===== config.mk =====
export PLATFORM = ihp-sg13g2
export DESIGN_NAME = uart_rx_monitor
export DESIGN_NICKNAME = d
export VERILOG_FILES = /design/src/rtl/uart_pkg.sv /design/src/rtl/uart_rx.sv /design/src/rtl/uart_rx_monitor.sv
export SDC_FILE = /design/constraint.sdc
export NUM_CORES = 1
export LEC_CHECK = 0
export CAP_MARGIN = 0
export CORE_AREA = 24 24 119 122
export DETAILED_ROUTE_END_ITERATION = 12
export DIE_AREA = 0 0 143 146
export DONT_BUFFER_PORTS = 1
export PLACE_DENSITY = 0.74
export REMOVE_ABC_BUFFERS = 1
export SLEW_MARGIN = 20
export SYNTH_ARGS = -nofsm -noshare
export SYNTH_HDL_FRONTEND = slang
export SYNTH_SLANG_ARGS = --single-unit

===== constraint.sdc =====
create_clock -name i_clk -period 3.7 [get_ports i_clk]
set_clock_uncertainty 0.1 [all_clocks]
set_input_delay 0.37 -clock i_clk [delete_from_list [all_inputs] [get_ports i_clk]]
set_output_delay 0.37 -clock i_clk [all_outputs]
set_load 0.01 [all_outputs]

===== src/rtl/uart_pkg.sv =====
`default_nettype none
// ============================================================================
// Package     : uart_pkg
// Description : Shared UART definitions: default bit timing, data width,
//               the fixed "Hello, World\r\n" message ROM and the receiver
//               FSM state encoding. Used by both the RX monitor and the
//               TX wrapper so both ends agree on the message.
// Revision    : 1.0 - initial release
// ============================================================================
package uart_pkg;

  // 27 MHz / 115200 baud
  localparam int UART_D = 234;
  localparam int UART_L = 8;

  localparam int MSG_LEN = 14;
  localparam logic [3:0] MSG_LAST_IDX = 4'(MSG_LEN - 1);
  localparam logic [7:0] MSG_FIRST = 8'h48;

  // Byte i of the message lives at bits [8*i +: 8]
  localparam logic [MSG_LEN*8-1:0] MSG_ROM = {
    8'h0A, 8'h0D, 8'h64, 8'h6C, 8'h72, 8'h6F, 8'h57,
    8'h20, 8'h2C, 8'h6F, 8'h6C, 8'h6C, 8'h65, 8'h48
  };

  typedef enum logic [2:0] {
    RX_IDLE  = 3'd0,
    RX_START = 3'd1,
    RX_DATA  = 3'd2,
    RX_STOP  = 3'd3,
    RX_BREAK = 3'd4
  } rx_state_e;

  // ROM lookup; out-of-range indices return 0x00. The loop only uses
  // constant part-selects so no index can run past the ROM.
  function automatic logic [7:0] msg_byte(input logic [3:0] idx);
    logic [7:0] b;
    b = 8'h00;
    for (int i = 0; i < MSG_LEN; i++) begin
      if (idx == 4'(i)) b = MSG_ROM[8*i +: 8];
    end
    return b;
  endfunction

endpackage
`default_nettype wire


===== src/rtl/uart_rx.sv =====
`default_nettype none
// ============================================================================
// Module      : uart_rx
// Description : 8N1-style UART receiver. Two-flop synchronizer on the serial
//               input, mid-bit sampling FSM, LSB-first shifter and stop-bit
//               check. Returns to idle at the middle of the stop bit so
//               back-to-back frames without an idle gap are received.
// Ports       : i_clk       - system clock
//               i_rst       - asynchronous active-high reset
//               i_rxd       - serial input, idle high, asynchronous
//               o_data      - last correctly framed byte
//               o_valid     - one-cycle pulse, o_data updated this cycle
//               o_frame_err - one-cycle pulse, stop bit sampled low
//               o_busy      - high whenever the FSM is not idle
// Revision    : 1.0 - initial release
// ============================================================================
module uart_rx
  import uart_pkg::*;
#(
  parameter int D = UART_D,
  parameter int L = UART_L
) (
  input  logic         i_clk,
  input  logic         i_rst,
  input  logic         i_rxd,
  output logic [L-1:0] o_data,
  output logic         o_valid,
  output logic         o_frame_err,
  output logic         o_busy
);

  localparam int CW = $clog2(D);
  localparam int BW = $clog2(L + 1);
  localparam logic [CW-1:0] C_HALF = CW'(D / 2 - 1);
  localparam logic [CW-1:0] C_FULL = CW'(D - 1);
  localparam logic [BW-1:0] C_LAST = BW'(L - 1);

  logic          rx_meta_q, rx_sync_q;
  rx_state_e     state_q, state_d;
  logic [CW-1:0] clk_cnt_q, clk_cnt_d;
  logic [BW-1:0] bit_cnt_q, bit_cnt_d;
  logic [L-1:0]  shift_q, shift_d;
  logic [L-1:0]  data_q, data_d;
  logic          valid_q, valid_d;
  logic          frame_err_q, frame_err_d;
  logic          busy_q, busy_d;
  logic          rxs;

  assign rxs = rx_sync_q;

  always_comb begin
    state_d     = state_q;
    clk_cnt_d   = clk_cnt_q;
    bit_cnt_d   = bit_cnt_q;
    shift_d     = shift_q;
    data_d      = data_q;
    valid_d     = 1'b0;
    frame_err_d = 1'b0;

    case (state_q)
      RX_IDLE: begin
        clk_cnt_d = '0;
        bit_cnt_d = '0;
        if (!rxs) state_d = RX_START;
      end

      // Re-check the line half a bit in; a high here was a glitch.
      RX_START: begin
        if (clk_cnt_q == C_HALF) begin
          clk_cnt_d = '0;
          bit_cnt_d = '0;
          state_d   = rxs ? RX_IDLE : RX_DATA;
        end else begin
          clk_cnt_d = clk_cnt_q + 1'b1;
        end
      end

      // Counter was aligned to mid start bit, so each full period lands
      // on the middle of the next data bit.
      RX_DATA: begin
        if (clk_cnt_q == C_FULL) begin
          clk_cnt_d = '0;
          shift_d   = {rxs, shift_q[L-1:1]};
          bit_cnt_d = bit_cnt_q + 1'b1;
          if (bit_cnt_q == C_LAST) state_d = RX_STOP;
        end else begin
          clk_cnt_d = clk_cnt_q + 1'b1;
        end
      end

      RX_STOP: begin
        if (clk_cnt_q == C_FULL) begin
          clk_cnt_d = '0;
          if (rxs) begin
            data_d  = shift_q;
            valid_d = 1'b1;
            state_d = RX_IDLE;
          end else begin
            frame_err_d = 1'b1;
            state_d     = RX_BREAK;
          end
        end else begin
          clk_cnt_d = clk_cnt_q + 1'b1;
        end
      end

      // Held-low line: wait for it to release so only one error is reported.
      RX_BREAK: begin
        clk_cnt_d = '0;
        if (rxs) state_d = RX_IDLE;
      end

      default: begin
        state_d   = RX_IDLE;
        clk_cnt_d = '0;
        bit_cnt_d = '0;
      end
    endcase

    busy_d = (state_d != RX_IDLE);
  end

  always_ff @(posedge i_clk or posedge i_rst) begin
    if (i_rst) begin
      rx_meta_q   <= 1'b1;
      rx_sync_q   <= 1'b1;
      state_q     <= RX_IDLE;
      clk_cnt_q   <= '0;
      bit_cnt_q   <= '0;
      shift_q     <= '0;
      data_q      <= '0;
      valid_q     <= 1'b0;
      frame_err_q <= 1'b0;
      busy_q      <= 1'b0;
    end else begin
      rx_meta_q   <= i_rxd;
      rx_sync_q   <= rx_meta_q;
      state_q     <= state_d;
      clk_cnt_q   <= clk_cnt_d;
      bit_cnt_q   <= bit_cnt_d;
      shift_q     <= shift_d;
      data_q      <= data_d;
      valid_q     <= valid_d;
      frame_err_q <= frame_err_d;
      busy_q      <= busy_d;
    end
  end

  assign o_data      = data_q;
  assign o_valid     = valid_q;
  assign o_frame_err = frame_err_q;
  assign o_busy      = busy_q;

endmodule
`default_nettype wire


===== src/rtl/uart_rx_monitor.sv =====
`default_nettype none
// ============================================================================
// Module      : uart_rx_monitor
// Description : UART receive path plus message checker. Recovers bytes with
//               uart_rx and tracks them against the fixed 14-byte
//               "Hello, World\r\n" message, pulsing o_match on a complete
//               in-order message and o_mismatch on a wrong byte or a
//               framing error part-way through a message.
// Ports       : i_clk       - system clock
//               i_rst       - asynchronous active-high reset
//               i_rxd       - serial input, idle high, asynchronous
//               o_data      - last correctly framed byte
//               o_valid     - one-cycle pulse, o_data updated this cycle
//               o_frame_err - one-cycle pulse, stop bit sampled low
//               o_busy      - high whenever the receiver is not idle
//               o_match     - one-cycle pulse, full message received
//               o_mismatch  - one-cycle pulse, message broken
//               o_msg_cnt   - number of o_match pulses, wraps at 255
// Revision    : 1.0 - initial release
// ============================================================================
module uart_rx_monitor
  import uart_pkg::*;
#(
  parameter int D = UART_D,
  parameter int L = UART_L
) (
  input  logic         i_clk,
  input  logic         i_rst,
  input  logic         i_rxd,
  output logic [L-1:0] o_data,
  output logic         o_valid,
  output logic         o_frame_err,
  output logic         o_busy,
  output logic         o_match,
  output logic         o_mismatch,
  output logic [7:0]   o_msg_cnt
);

  logic [L-1:0] rx_data;
  logic         rx_valid;
  logic         rx_frame_err;
  logic [7:0]   rx_byte;

  logic [3:0]   idx_q, idx_d;
  logic         match_q, match_d;
  logic         mismatch_q, mismatch_d;
  logic [7:0]   msg_cnt_q, msg_cnt_d;

  uart_rx #(
    .D (D),
    .L (L)
  ) u_uart_rx (
    .i_clk       (i_clk),
    .i_rst       (i_rst),
    .i_rxd       (i_rxd),
    .o_data      (rx_data),
    .o_valid     (rx_valid),
    .o_frame_err (rx_frame_err),
    .o_busy      (o_busy)
  );

  // The message is byte oriented; compare on an 8-bit view of the data.
  assign rx_byte = 8'(rx_data);

  always_comb begin
    idx_d      = idx_q;
    msg_cnt_d  = msg_cnt_q;
    match_d    = 1'b0;
    mismatch_d = 1'b0;

    if (rx_valid) begin
      if (rx_byte == msg_byte(idx_q)) begin
        if (idx_q == MSG_LAST_IDX) begin
          match_d   = 1'b1;
          msg_cnt_d = msg_cnt_q + 8'd1;
          idx_d     = 4'd0;
        end else begin
          idx_d = idx_q + 4'd1;
        end
      end else begin
        mismatch_d = 1'b1;
        // A stray 'H' is treated as the start of a fresh message.
        idx_d      = (rx_byte == MSG_FIRST) ? 4'd1 : 4'd0;
      end
    end else if (rx_frame_err && (idx_q != 4'd0)) begin
      mismatch_d = 1'b1;
      idx_d      = 4'd0;
    end
  end

  always_ff @(posedge i_clk or posedge i_rst) begin
    if (i_rst) begin
      idx_q      <= 4'd0;
      match_q    <= 1'b0;
      mismatch_q <= 1'b0;
      msg_cnt_q  <= 8'd0;
    end else begin
      idx_q      <= idx_d;
      match_q    <= match_d;
      mismatch_q <= mismatch_d;
      msg_cnt_q  <= msg_cnt_d;
    end
  end

  assign o_data      = rx_data;
  assign o_valid     = rx_valid;
  assign o_frame_err = rx_frame_err;
  assign o_match     = match_q;
  assign o_mismatch  = mismatch_q;
  assign o_msg_cnt   = msg_cnt_q;

endmodule
`default_nettype wire


==> results of run 1 <==
[cells in the final DEF (no fill, tap or decap), types with 5 or more instances in the layout]
| cell type | synthesis | routed |
|---|---|---|
| a21o_1 | 7 | 7 |
| a21oi_1 | 6 | 6 |
| a221oi_1 | 5 | 5 |
| and2_1 | 8 | 8 |
| and4_1 | 5 | 5 |
| buf_1 | 8 | 19 |
| buf_4 | 4 | 9 |
| dfrbpq_1 | 50 | 50 |
| inv_1 | 18 | 24 |
| mux2_1 | 17 | 17 |
| nand2_1 | 20 | 20 |
| nand2b_1 | 7 | 7 |
| nand3_1 | 11 | 11 |
| nand4_1 | 8 | 8 |
| nor2_1 | 26 | 26 |
| nor2b_1 | 5 | 5 |
| nor3_1 | 12 | 12 |
| nor4_1 | 7 | 7 |
| o21ai_1 | 20 | 20 |
| xnor2_1 | 10 | 10 |
| xor2_1 | 10 | 10 |
[synth_stat cells, types with 4 or more instances]
master,count
a21o_1,7
a21oi_1,6
a221oi_1,5
and2_1,8
and4_1,5
buf_1,8
buf_4,4
dfrbpq_1,50
inv_1,18
mux2_1,17
nand2_1,20
nand2b_1,7
nand3_1,11
nand4_1,8
nor2_1,26
nor2b_1,5
nor3_1,12
nor4_1,7
o21ai_1,20
xnor2_1,10
xor2_1,10
[per-layer routing]
layer   share of wire  wire length [um]  up-vias
Metal1              -                 -     1035
Metal2           0.55              3910      881
Metal3           0.42              2990       44
Metal4          0.029               205        0
Metal5              0                 0        -
[power by group through the flow]
stage,clock (uW),combinational [uW],sequential [uW]
finish,212,63.4,776
detailed placement,0,62.5,786
global placement,0,61.0,785
floorplan,0,46.8,785
global route,239,71.0,777
CTS,219,63.1,775
[path summary, 6_finish.rpt]
path	cells past startpoint	from	end
hold reg to reg	0	u_uart_rx.rx_meta_q$_DFF_PP1_	u_uart_rx.rx_sync_q$_DFF_PP1_
max in group asynchronous	3	i_rst	u_uart_rx.clk_cnt_q[3]$_DFF_PP0_
setup / recovery	9	idx_q[1]$_DFFE_PP0P_	o_msg_cnt[6]$_DFFE_PP0P_
min in group asynchronous	1	i_rst	o_msg_cnt[3]$_DFFE_PP0P_
hold / removal	1	i_rxd	u_uart_rx.rx_meta_q$_DFF_PP1_
setup reg to reg	9	idx_q[1]$_DFFE_PP0P_	o_msg_cnt[6]$_DFFE_PP0P_
[cells by family after synthesis]
| logic type | Yosys count |
|---|---|
| XOR/XNOR | 20 |
| AO/OA/AOI/OAI | 41 |
| buffers and inverters | 32 |
| AND/OR/NAND/NOR | 118 |
| multiplexers | 17 |
| flip-flops | 50 |
[stage by stage]
| step | hold slack (ns) | setup WS (ns) |
|---|---|---|
| detailed placement | 0.0882 | 1.57 |
| floorplan | 0.0836 | 1.79 |
| global route | 0.0491 | 1.35 |
| CTS | 0.0729 | 1.55 |
| finish | 0.0851 | 1.54 |
| global placement | 0.0850 | 1.64 |
[state kept, by name (all words and copies together), names as in the netlist, 3 cells and up]
signal,cells
u_uart_rx.state_q,3
u_uart_rx.bit_cnt_q,4
u_uart_rx.clk_cnt_q,8
u_uart_rx.o_data,8
u_uart_rx.shift_q,8
idx_q,4
o_msg_cnt,8
[area by class of cell]
type | count | area share
flip-flops and latches | 50 | 0.496
multi-input cells | 196 | 0.424
repair buffers | 19 | 0.0279
clock buffers | 9 | 0.0264
inverters | 18 | 0.0198
clock inverters | 6 | 0.00661
==> metrics, run 1 <==
status completed; Final setup viols 0; Setup CP Type reg -> reg; Tmin final approximately 2.2 ns; port bufs 0; core area roughly 0.0089 mm2; footprint of the multi-input gates between 0.002 and 0.0025 mm2; post-placement cell count between 200 and 300; synthesized-area fraction occupied by and/or/nand/nor cells 0.222; worst slew pin tran 0.610 ns; ratio of cells with drive above 1 in the final layout 0.0302; 1st-iter DRT viols between 70 and 80; worst hold-check path type in -> reg; Reg power frac 0.738; leakage about 0.27 uW; Fill cells 473; Top Usage Layer GRT Metal2; num ports 24; Inserted Clock Buffers 9; CTS tree done; max-cap viol count 0; TAP cells 0; postcts setup bufs 0; power share of the clock group 0.202; Vias 1960; XOR/XNOR share of the synthesized area 0.0606; clock latency on the worst-skew pair 0.23 ns; required time worst endpoint approximately 3.7 ns; R2R setup slack approximately 1.5 ns; GRT Overall Usage 0.0488; Detail Placement HPWL ~5400 um; Crit path top cell by count buf_1; Clk pin slew, worst setup/hold paths ~0.05 ns; Post-Route WL between 7000 and 8000 um; Die Ht between 100 and 150 um; Largest stage delay, worst path 0.34 ns; mapped cell area 0.00479 mm2; Tot Pwr between 1000 and 1500 uW; switching power 169 uW; max-slew violations 0; CTS Sinks 50; Initial Util 0.536; Metal3 Track Usage GR 0.0753; setup TNS 0 ns; fmax 464 MHz; Cells after Synth approximately 280; Ys Warns 1; Comb pwr share 0.060; maximum vdd ir drop approximately 1300 uV; hold_buf cts 0; pwr dens between 200 and 250 mW/mm2; post_cts resized 0; 1st-pass router iterations 4; clk root buf buf_4; via-per-instance ratio around 6.6; drt drc 0; Synth cell types 29; Setup crit end kind register; cell family contributing the most delay on the critical path simple AND/OR/NAND/NOR gates; main combinational cell family by area after synthesis simple AND/OR/NAND/NOR gates; grt Metal2 use 0.125; share of synthesized area spent on multiplexers 0.0644; #FFs+latches synth 50; final antenna-violating net count 0; vias in the first global route roughly 1900; leading area contributor after synthesis dfrbpq_1; die area 0.0209 mm2; post-synth top area share 0.511; compound-cell area share of the yosys netlist 0.0898; Crit Path Max Fanout 8; worst path bufs/invs 3; Layout Utilization 0.553; cell chain of the critical path buf_1 -> buf_1 -> and4_1 -> o21ai_1 -> a221oi_1 -> nand4_1 -> buf_1 -> nor4_1 -> xor2_1; Final Hold Violating Endpoints 0; Placed Area ~0.0048 mm2; initial antenna violation count 0; clock buffer depth 2; # H-tree levels 3; largest net degree at the start of global routing 9; worst relative slew slack 0.757; largest cells by area after synthesis dfrbpq_1 51%, mux2_1 6.4%, nor2_1 3.9%, o21ai_1 3.8%, nand2_1 3.0%; GRT Residual Overflow 0; first-pass GRT wire length about 12000 um; CP startpoint kind register; post-DR wirelength/cell about 24 um; max-fanout violation count 0; RSZ-0062 raised after global routing no; gpl congestion 0.478; sequential share of the synthesized area 0.511; Metal4 usage in global routing 0; Avg Inst Size Synth about 17 um2; Worst Path Arrival about 2.2 ns; post-route insts no fill 298; Sw Ratio 0.160; FP Rows 25; post-route cell area just under 0.005 mm2; register area between 0.002 and 0.0025 mm2; Int Pwr 883 uW; Die Width about 140 um; Nets slightly below 300; prevailing post-synth register cell dfrbpq_1; # diodes 0; Layout area overhead 3.18%; period utilisation layout 0.583; critical path's slowest cell nand4_1
Note: power is estimated with default switching activity, not from simulation.
==> inputs of run 2 (changes only) <==
--- a/config.mk
+++ b/config.mk
@@ -5,6 +5,7 @@
 export SDC_FILE = /design/constraint.sdc
 export NUM_CORES = 1
 export LEC_CHECK = 0
+export ABC_AREA = 1
 export CAP_MARGIN = 0
 export CORE_AREA = 24 24 119 122
 export DETAILED_ROUTE_END_ITERATION = 12
==> constraint.sdc (replaced) <==
create_clock -name i_clk -period 2.1 [get_ports i_clk]
set_clock_uncertainty 0.1 [all_clocks]
set_input_delay 0.21 -clock i_clk [delete_from_list [all_inputs] [get_ports i_clk]]
set_output_delay 0.21 -clock i_clk [all_outputs]
set_load 0.01 [all_outputs]
==> run 2 against run 1 <==
Global-route usage decreased by 0.13 points; final cell count increased by 18%; non-clock buffer count increased by 1; clock power increased by 70%; routed wire length decreased by 3.5%; synthesized area decreased by 0.45%; critical endpoint is now o_msg_cnt[5]$_DFFE_PP0P_; largest cell class unchanged; highest routed layer unchanged.
==> metrics, run 2 <==
status completed (unchanged); DR WL Metal4 120 um (was 205 um); Metal2 Routed Length 3940 um (was 3910 um); port bufs 0 (unchanged); CP startpoint kind register (unchanged); Crit Path Max Fanout 8 (unchanged); # H-tree levels 3 (unchanged); # diodes 0 (unchanged); setup TNS 0 ns (unchanged); hold_buf cts 1 (was 0); Worst Hold Margin 0.0961 ns (was 0.0851 ns); most numerous cell in the Yosys netlist nand2_1 (was dfrbpq_1); Cells after Synth 326 (was 278); postcts setup bufs 0 (unchanged); GRT Residual Overflow 0 (unchanged); vias in the first global route 2013 (was 1909); TAP cells 0 (unchanged); post-DR wirelength/cell 19.4 um (was 23.9 um); clk root buf buf_4 (unchanged); Setup WS post-layout 0.360 ns (was 1.54 ns); Final Hold Violating Endpoints 0 (unchanged); leading area contributor after synthesis dfrbpq_1 (unchanged); Tot Pwr 1820 uW (was 1050 uW); first-pass GRT wire length 11400 um (was 11700 um); R2R setup slack 0.36 ns (was 1.54 ns); post-route insts no fill 353 (was 298); ratio of cells with drive above 1 in the final layout 0.0737 (was 0.0302); final antenna-violating net count 0 (unchanged); CTS Sinks 50 (unchanged); Nets 352 (was 297); period utilisation layout 0.829 (was 0.583); Setup crit end kind register (unchanged); #FFs+latches synth 50 (unchanged); maximum vdd ir drop 2410 uV (was 1340 uV); prevailing post-synth register cell dfrbpq_1 (unchanged); clock latency on the worst-skew pair 0.23 ns (about the same); Worst Path Arrival 1.76 ns (was 2.16 ns); Detail Placement HPWL 5410 um (was 5380 um); Initial Util 0.534 (was 0.536); Vias 2046 (was 1960); worst slew pin tran 0.315 ns (was 0.610 ns); post_cts resized 0 (unchanged); num ports 24 (unchanged); cell chain of the critical path buf_1 -> nand3_1 -> nand2_1 -> nand2_2 -> nand2_1 -> nand2_1 -> nand2_1 -> nand3_1 -> nor3_2 -> buf_1 -> nand3_1 -> nand2_1 (was buf_1 -> buf_1 -> and4_1 -> o21ai_1 -> a221oi_1 -> nand4_1 -> buf_1 -> nor4_1 -> xor2_1); 1st-pass router iterations 4 (unchanged); critical path's slowest cell dfrbpq_1 (was nand4_1); commonest cells after routing, fill and taps aside 79 x nand2_1, 54 x inv_1, 50 x dfrbpq_1, 26 x nand3_1, 25 x nor2_1 (was 50 x dfrbpq_1, 26 x nor2_1, 24 x inv_1, 20 x nand2_1, 20 x o21ai_1); Inserted Clock Buffers 9 (unchanged); pre-CTS WS 0.394 ns (was 1.57 ns); leakage 0.265 uW (was 0.271 uW); core area 0.00894 mm2 (unchanged); Largest stage delay, worst path 0.23 ns (was 0.34 ns); max-cap viol count 0 (unchanged); Layout area overhead 4.07% (was 3.18%); pwr dens 366 mW/mm2 (was 213 mW/mm2); cell family contributing the most delay on the critical path simple AND/OR/NAND/NOR gates (unchanged); mapped cell area 0.00477 mm2 (was 0.00479 mm2); die area 0.0209 mm2 (unchanged); Post-Route WL 6860 um (was 7110 um); Final setup viols 0 (unchanged); worst relative slew slack 0.874 (was 0.757); Die Ht 146 um (unchanged); post-placement cell count 337 (was 283); Synth cell types 30 (was 29); Die Width 143 um (unchanged); Synth top cells by count 79 x nand2_1, 50 x dfrbpq_1, 48 x inv_1, 26 x nand3_1, 25 x nor2_1 (was 50 x dfrbpq_1, 26 x nor2_1, 20 x nand2_1, 20 x o21ai_1, 18 x inv_1); max-fanout violation count 0 (unchanged); drt drc 0 (unchanged); fmax 575 MHz (was 464 MHz); FP Rows 25 (unchanged); max-slew violations 0 (unchanged); GRT Overall Usage 0.0475 (was 0.0488); Tmin final 1.74 ns (was 2.16 ns); via-per-instance ratio 5.80 (was 6.58); RSZ-0062 raised after global routing no (unchanged); Crit path top cell by count nand2_1 (was buf_1); required time worst endpoint 2.11 ns (was 3.71 ns); Setup CP Type reg -> reg (unchanged); sequential share of the synthesized area 0.514 (was 0.511); Metal3 wire length 2810 um (was 2990 um); clock buffer depth 2 (unchanged); gpl congestion 0.459 (was 0.478); post-synth top area share 0.514 (was 0.511); largest net degree at the start of global routing 9 (unchanged); Clk pin slew, worst setup/hold paths 0.05 ns (about the same); initial antenna violation count 0 (unchanged); CTS tree done (unchanged); worst path bufs/invs 2 (was 3); worst hold-check path type reg -> reg (was in -> reg); 1st-iter DRT viols 99 (was 72); most common cell after layout, fill and taps aside nand2_1 (was dfrbpq_1); Ys Warns 1 (unchanged); Avg Inst Size Synth 14.6 um2 (was 17.2 um2); largest cells by area after synthesis dfrbpq_1 51%, nand2_1 12%, inv_1 5.5%, nand3_1 4.9%, nor2_1 3.8% (was dfrbpq_1 51%, mux2_1 6.4%, nor2_1 3.9%, o21ai_1 3.8%, nand2_1 3.0%)
-- run 2: cell families (layout without fill, tap and decap cells) --
family          count (synthesis)  count (layout)  synth area share
simple gates                  179             179             0.314
compound gates                 29              29            0.0578
flops                          50              50             0.514
xor+xnor                       10              10            0.0304
buf+inv                        58              85            0.0837
-- run 2: final timing paths --
check	from	end	cells after the start
worst max-delay path	idx_q[0]$_DFFE_PP0P_	o_msg_cnt[5]$_DFFE_PP0P_	12
max in group asynchronous	i_rst	u_uart_rx.shift_q[2]$_DFFE_PP0P_	3
min in group asynchronous	i_rst	u_uart_rx.state_q[0]$_DFF_PP0_	1
worst min register to register	u_uart_rx.rx_meta_q$_DFF_PP1_	u_uart_rx.rx_sync_q$_DFF_PP1_	0
worst min-delay path	u_uart_rx.rx_meta_q$_DFF_PP1_	u_uart_rx.rx_sync_q$_DFF_PP1_	0
worst max register to register	idx_q[0]$_DFFE_PP0P_	o_msg_cnt[5]$_DFFE_PP0P_	12
-- run 2: power by group --
| group | internal (uW) | total [uW] | switching (uW) |
|---|---|---|---|
| Combinational | 29.8 | 80.5 | 50.6 |
| Sequential | 1350 | 1380 | 29.7 |
| Clock | 166 | 361 | 194 |
| Total | 1540 | 1820 | 274 |
-- run 2: area by class of cell --
| cell class | count | area, um2 |
|---|---|---|
| clock buffer | 9 | 131 |
| clock inverter | 6 | 32.7 |
| fill | 510 | 3970 |
| inverter | 50 | 276 |
| multi-input combinational | 218 | 1920 |
| sequential | 50 | 2450 |
| timing repair buffer | 20 | 154 |
-- run 2: per-layer routing --
layer / vias to the layer above / part of all wire / track usage
Metal4: 0 / 0.017 / 0
Metal1: 1121 / - / -
Metal5: - / 0 / 0
Metal2: 875 / 0.57 / 0.125
Metal3: 50 / 0.41 / 0.0703
-- run 2: through the flow --
stage | cell area [um2] | utilization
floorplan | 4640 | -
CTS | 4960 | 0.555
global placement | 4780 | 0.535
finish | 4960 | 0.555
detailed placement | 4780 | 0.535
global route | 4960 | 0.555
==> inputs of run 3 (changes only) <==
--- a/config.mk
+++ b/config.mk
@@ -11,7 +11,7 @@
 export DETAILED_ROUTE_END_ITERATION = 12
 export DIE_AREA = 0 0 143 146
 export DONT_BUFFER_PORTS = 1
-export PLACE_DENSITY = 0.74
+export PLACE_DENSITY = 0.76
 export REMOVE_ABC_BUFFERS = 1
 export SLEW_MARGIN = 20
 export SYNTH_ARGS = -nofsm -noshare
==> constraint.sdc (replaced) <==
create_clock -name i_clk -period 1.42 [get_ports i_clk]
set_clock_uncertainty 0.1 [all_clocks]
set_input_delay 0.142 -clock i_clk [delete_from_list [all_inputs] [get_ports i_clk]]
set_output_delay 0.142 -clock i_clk [all_outputs]
set_load 0.01 [all_outputs]
==> run 3 against run 2 <==
The flow now finishes with violations (negative setup slack); sequential power increased by 48%; core utilization is 4.2 points higher; cell area is 7.6% higher; routed wire length increased by 14%; largest cell class unchanged; largest power group unchanged; global-route usage rose by 0.58 points; register-to-register slack got worse by 0.43 ns; first-iteration DRC count is 29% higher.
==> metrics, run 3 (same netlist as run 2, synthesis figures left out) <==
ratio of cells with drive above 1 in the final layout 0.148 (was 0.0737); Crit Reg-Reg Startpoint idx_q[2]$_DFFE_PP0P_ (was idx_q[0]$_DFFE_PP0P_); period utilisation layout 1.05 (was 0.829); final antenna-violating net count 0 (unchanged); Fill cells 486 (was 510); Setup CP Type reg -> reg (unchanged); CTS tree done (unchanged); Die Ht 146 um (unchanged); GRT Residual Overflow 0 (unchanged); 1st-iter DRT viols 128 (was 99); commonest cells after routing, fill and taps aside 71 x nand2_1, 54 x inv_1, 44 x dfrbpq_1, 43 x buf_1, 26 x nand3_1 (was 79 x nand2_1, 54 x inv_1, 50 x dfrbpq_1, 26 x nand3_1, 25 x nor2_1); setup TNS -0.587 ns (was 0 ns); R2R setup slack -0.07 ns (was 0.36 ns); Layout area overhead 12.0% (was 4.07%); Final Hold Violating Endpoints 0 (unchanged); TAP cells 0 (unchanged); GRT Overall Usage 0.0534 (was 0.0475); via-per-instance ratio 5.67 (was 5.80); clock latency on the worst-skew pair 0.24 ns (was 0.23 ns); Setup WS post-layout -0.0716 ns (was 0.360 ns); Vias 2190 (was 2046); Clk pin slew, worst setup/hold paths 0.05 ns (about the same); initial antenna violation count 0 (unchanged); Worst Path Arrival 1.51 ns (was 1.76 ns); drt drc 0 (unchanged); R2R depth 12 (unchanged); # diodes 0 (unchanged); first-pass GRT wire length 12700 um (was 11400 um); num ports 24 (unchanged); Initial Util 0.534 (unchanged); status complete, but fails checks (was completed); register area 0.00246 mm2 (was 0.00245 mm2); vias in the first global route 2175 (was 2013); max-cap viol count 0 (unchanged); max-slew violations 0 (unchanged); max-fanout violation count 0 (unchanged); DR WL Metal4 253 um (was 120 um); reg2reg end o_msg_cnt[7]$_DFFE_PP0P_ (was o_msg_cnt[5]$_DFFE_PP0P_); pwr dens 510 mW/mm2 (was 366 mW/mm2); Setup crit end kind register (unchanged); footprint of the multi-input gates 0.00199 mm2 (was 0.00192 mm2); Nets 385 (was 352); post-DR wirelength/cell 20.3 um (was 19.4 um); core area 0.00894 mm2 (unchanged); fmax 670 MHz (was 575 MHz); Metal3 wire length 3100 um (was 2810 um); CTS Sinks 50 (unchanged); clock buffer depth 2 (unchanged); maximum vdd ir drop 5550 uV (was 2410 uV); most common cell after layout, fill and taps aside nand2_1 (unchanged); clk root buf buf_4 (unchanged); Tmin final 1.49 ns (was 1.74 ns); Die Width 143 um (unchanged); 1st-pass router iterations 4 (unchanged); Final setup viols 11 (was 0); CP startpoint kind register (unchanged); Crit Path Max Fanout 8 (unchanged); Post-Route WL 7830 um (was 6860 um); Inserted Clock Buffers 9 (unchanged); Detail Placement HPWL 5850 um (was 5410 um); worst slew pin tran 0.313 ns (was 0.315 ns); gpl congestion 0.451 (was 0.459); port bufs 0 (unchanged); FP Rows 25 (unchanged); die area 0.0209 mm2 (unchanged); # H-tree levels 3 (unchanged); RSZ-0062 raised after global routing yes (was no); Layout Utilization 0.598 (was 0.555); worst hold-check path type in -> async (was reg -> reg); worst relative slew slack 0.875 (was 0.874); failing checks negative setup slack; Metal2 Routed Length 4490 um (was 3940 um); required time worst endpoint 1.44 ns (was 2.11 ns); largest net degree at the start of global routing 9 (unchanged); leakage 0.246 uW (was 0.265 uW)
==> run 3: cell types whose count changed in the layout (fill, tap and decap cells not counted), moves of 2 or more <==
cell / change
dfrbpq_2: +6
nand2_2: +8
nor3_2: +2
buf_2: +5
nor3_1: -2
buf_1: +24
nor2_1: -4
nor2_2: +4
buf_4: +2
buf_8: +2
dfrbpq_1: -6
nand2_1: -8
==> run 3: area by class of cell <==
type,count,share of cell area
Multi-Input combinational cell,218,0.373
Clock inverter,6,0.00611
Timing Repair Buffer,53,0.0842
Inverter,50,0.0516
Sequential cell,50,0.461
Clock buffer,9,0.0245
==> run 3: through the flow <==
step	power (uW)	worst slack (ns)	cells	instance area, um2	hold WS [ns]
finish	2730	-0.0716	386	5340	0.0714
global route	2830	-0.176	386	5340	0.0602
CTS	2730	-0.0324	380	5250	0.0714
detailed placement	2180	-0.127	359	4970	0.0842
global placement	2180	-0.0639	359	4970	0.0841
floorplan	2140	-0.0111	318	4640	0.0836
==> run 3: power breakdown <==
part,switching [uW],internal [uW],total (uW)
Sequential,45.7,2000,2040
Clock,310,246,556
Combinational,80.5,47.0,127
Total,436,2290,2730
==> run 3: critical path: stages (launching register included) <==
cell and delay (ns):
dfrbpq_2 0.23, nor2_2 0.11, buf_1 0.10, nor2b_2 0.11
nor2_2 0.04, nand2_2 0.03, xor2_1 0.07, nor2_2 0.12
inv_2 0.05, nor3_2 0.15, buf_8 0.12, nand3_1 0.08
nand2_1 0.05
==> run 3: worst max-delay path by stage <==
stage,slack [ns],start,to,cells past startpoint
floorplan,-0.01,idx_q[0]$_DFFE_PP0P_,o_msg_cnt[0]$_DFFE_PP0P_,10
global placement,-0.06,idx_q[1]$_DFFE_PP0P_,o_msg_cnt[5]$_DFFE_PP0P_,12
detailed placement,-0.13,idx_q[2]$_DFFE_PP0P_,o_msg_cnt[7]$_DFFE_PP0P_,11
CTS,-0.03,idx_q[2]$_DFFE_PP0P_,o_msg_cnt[7]$_DFFE_PP0P_,10
global route,-0.18,idx_q[2]$_DFFE_PP0P_,o_msg_cnt[5]$_DFFE_PP0P_,12
finish,-0.07,idx_q[2]$_DFFE_PP0P_,o_msg_cnt[7]$_DFFE_PP0P_,12
==> run 3: repair_timing <==
item	in CTS	in global routing
pin swaps	8	10
hold endpoints to repair	1	0
gates resized for setup	15	11
hold buffers	1	0
cloned	0	0
setup endpoints to repair	12	18
setup buffers	5	7
==> run 3: routing by layer <==
metal / track usage / vias to the layer above / share of wire
Metal5: 0 / - / 0
Metal3: 0.0769 / 33 / 0.40
Metal4: 0.00283 / 0 / 0.032
Metal2: 0.141 / 961 / 0.57
Metal1: - / 1196 / -
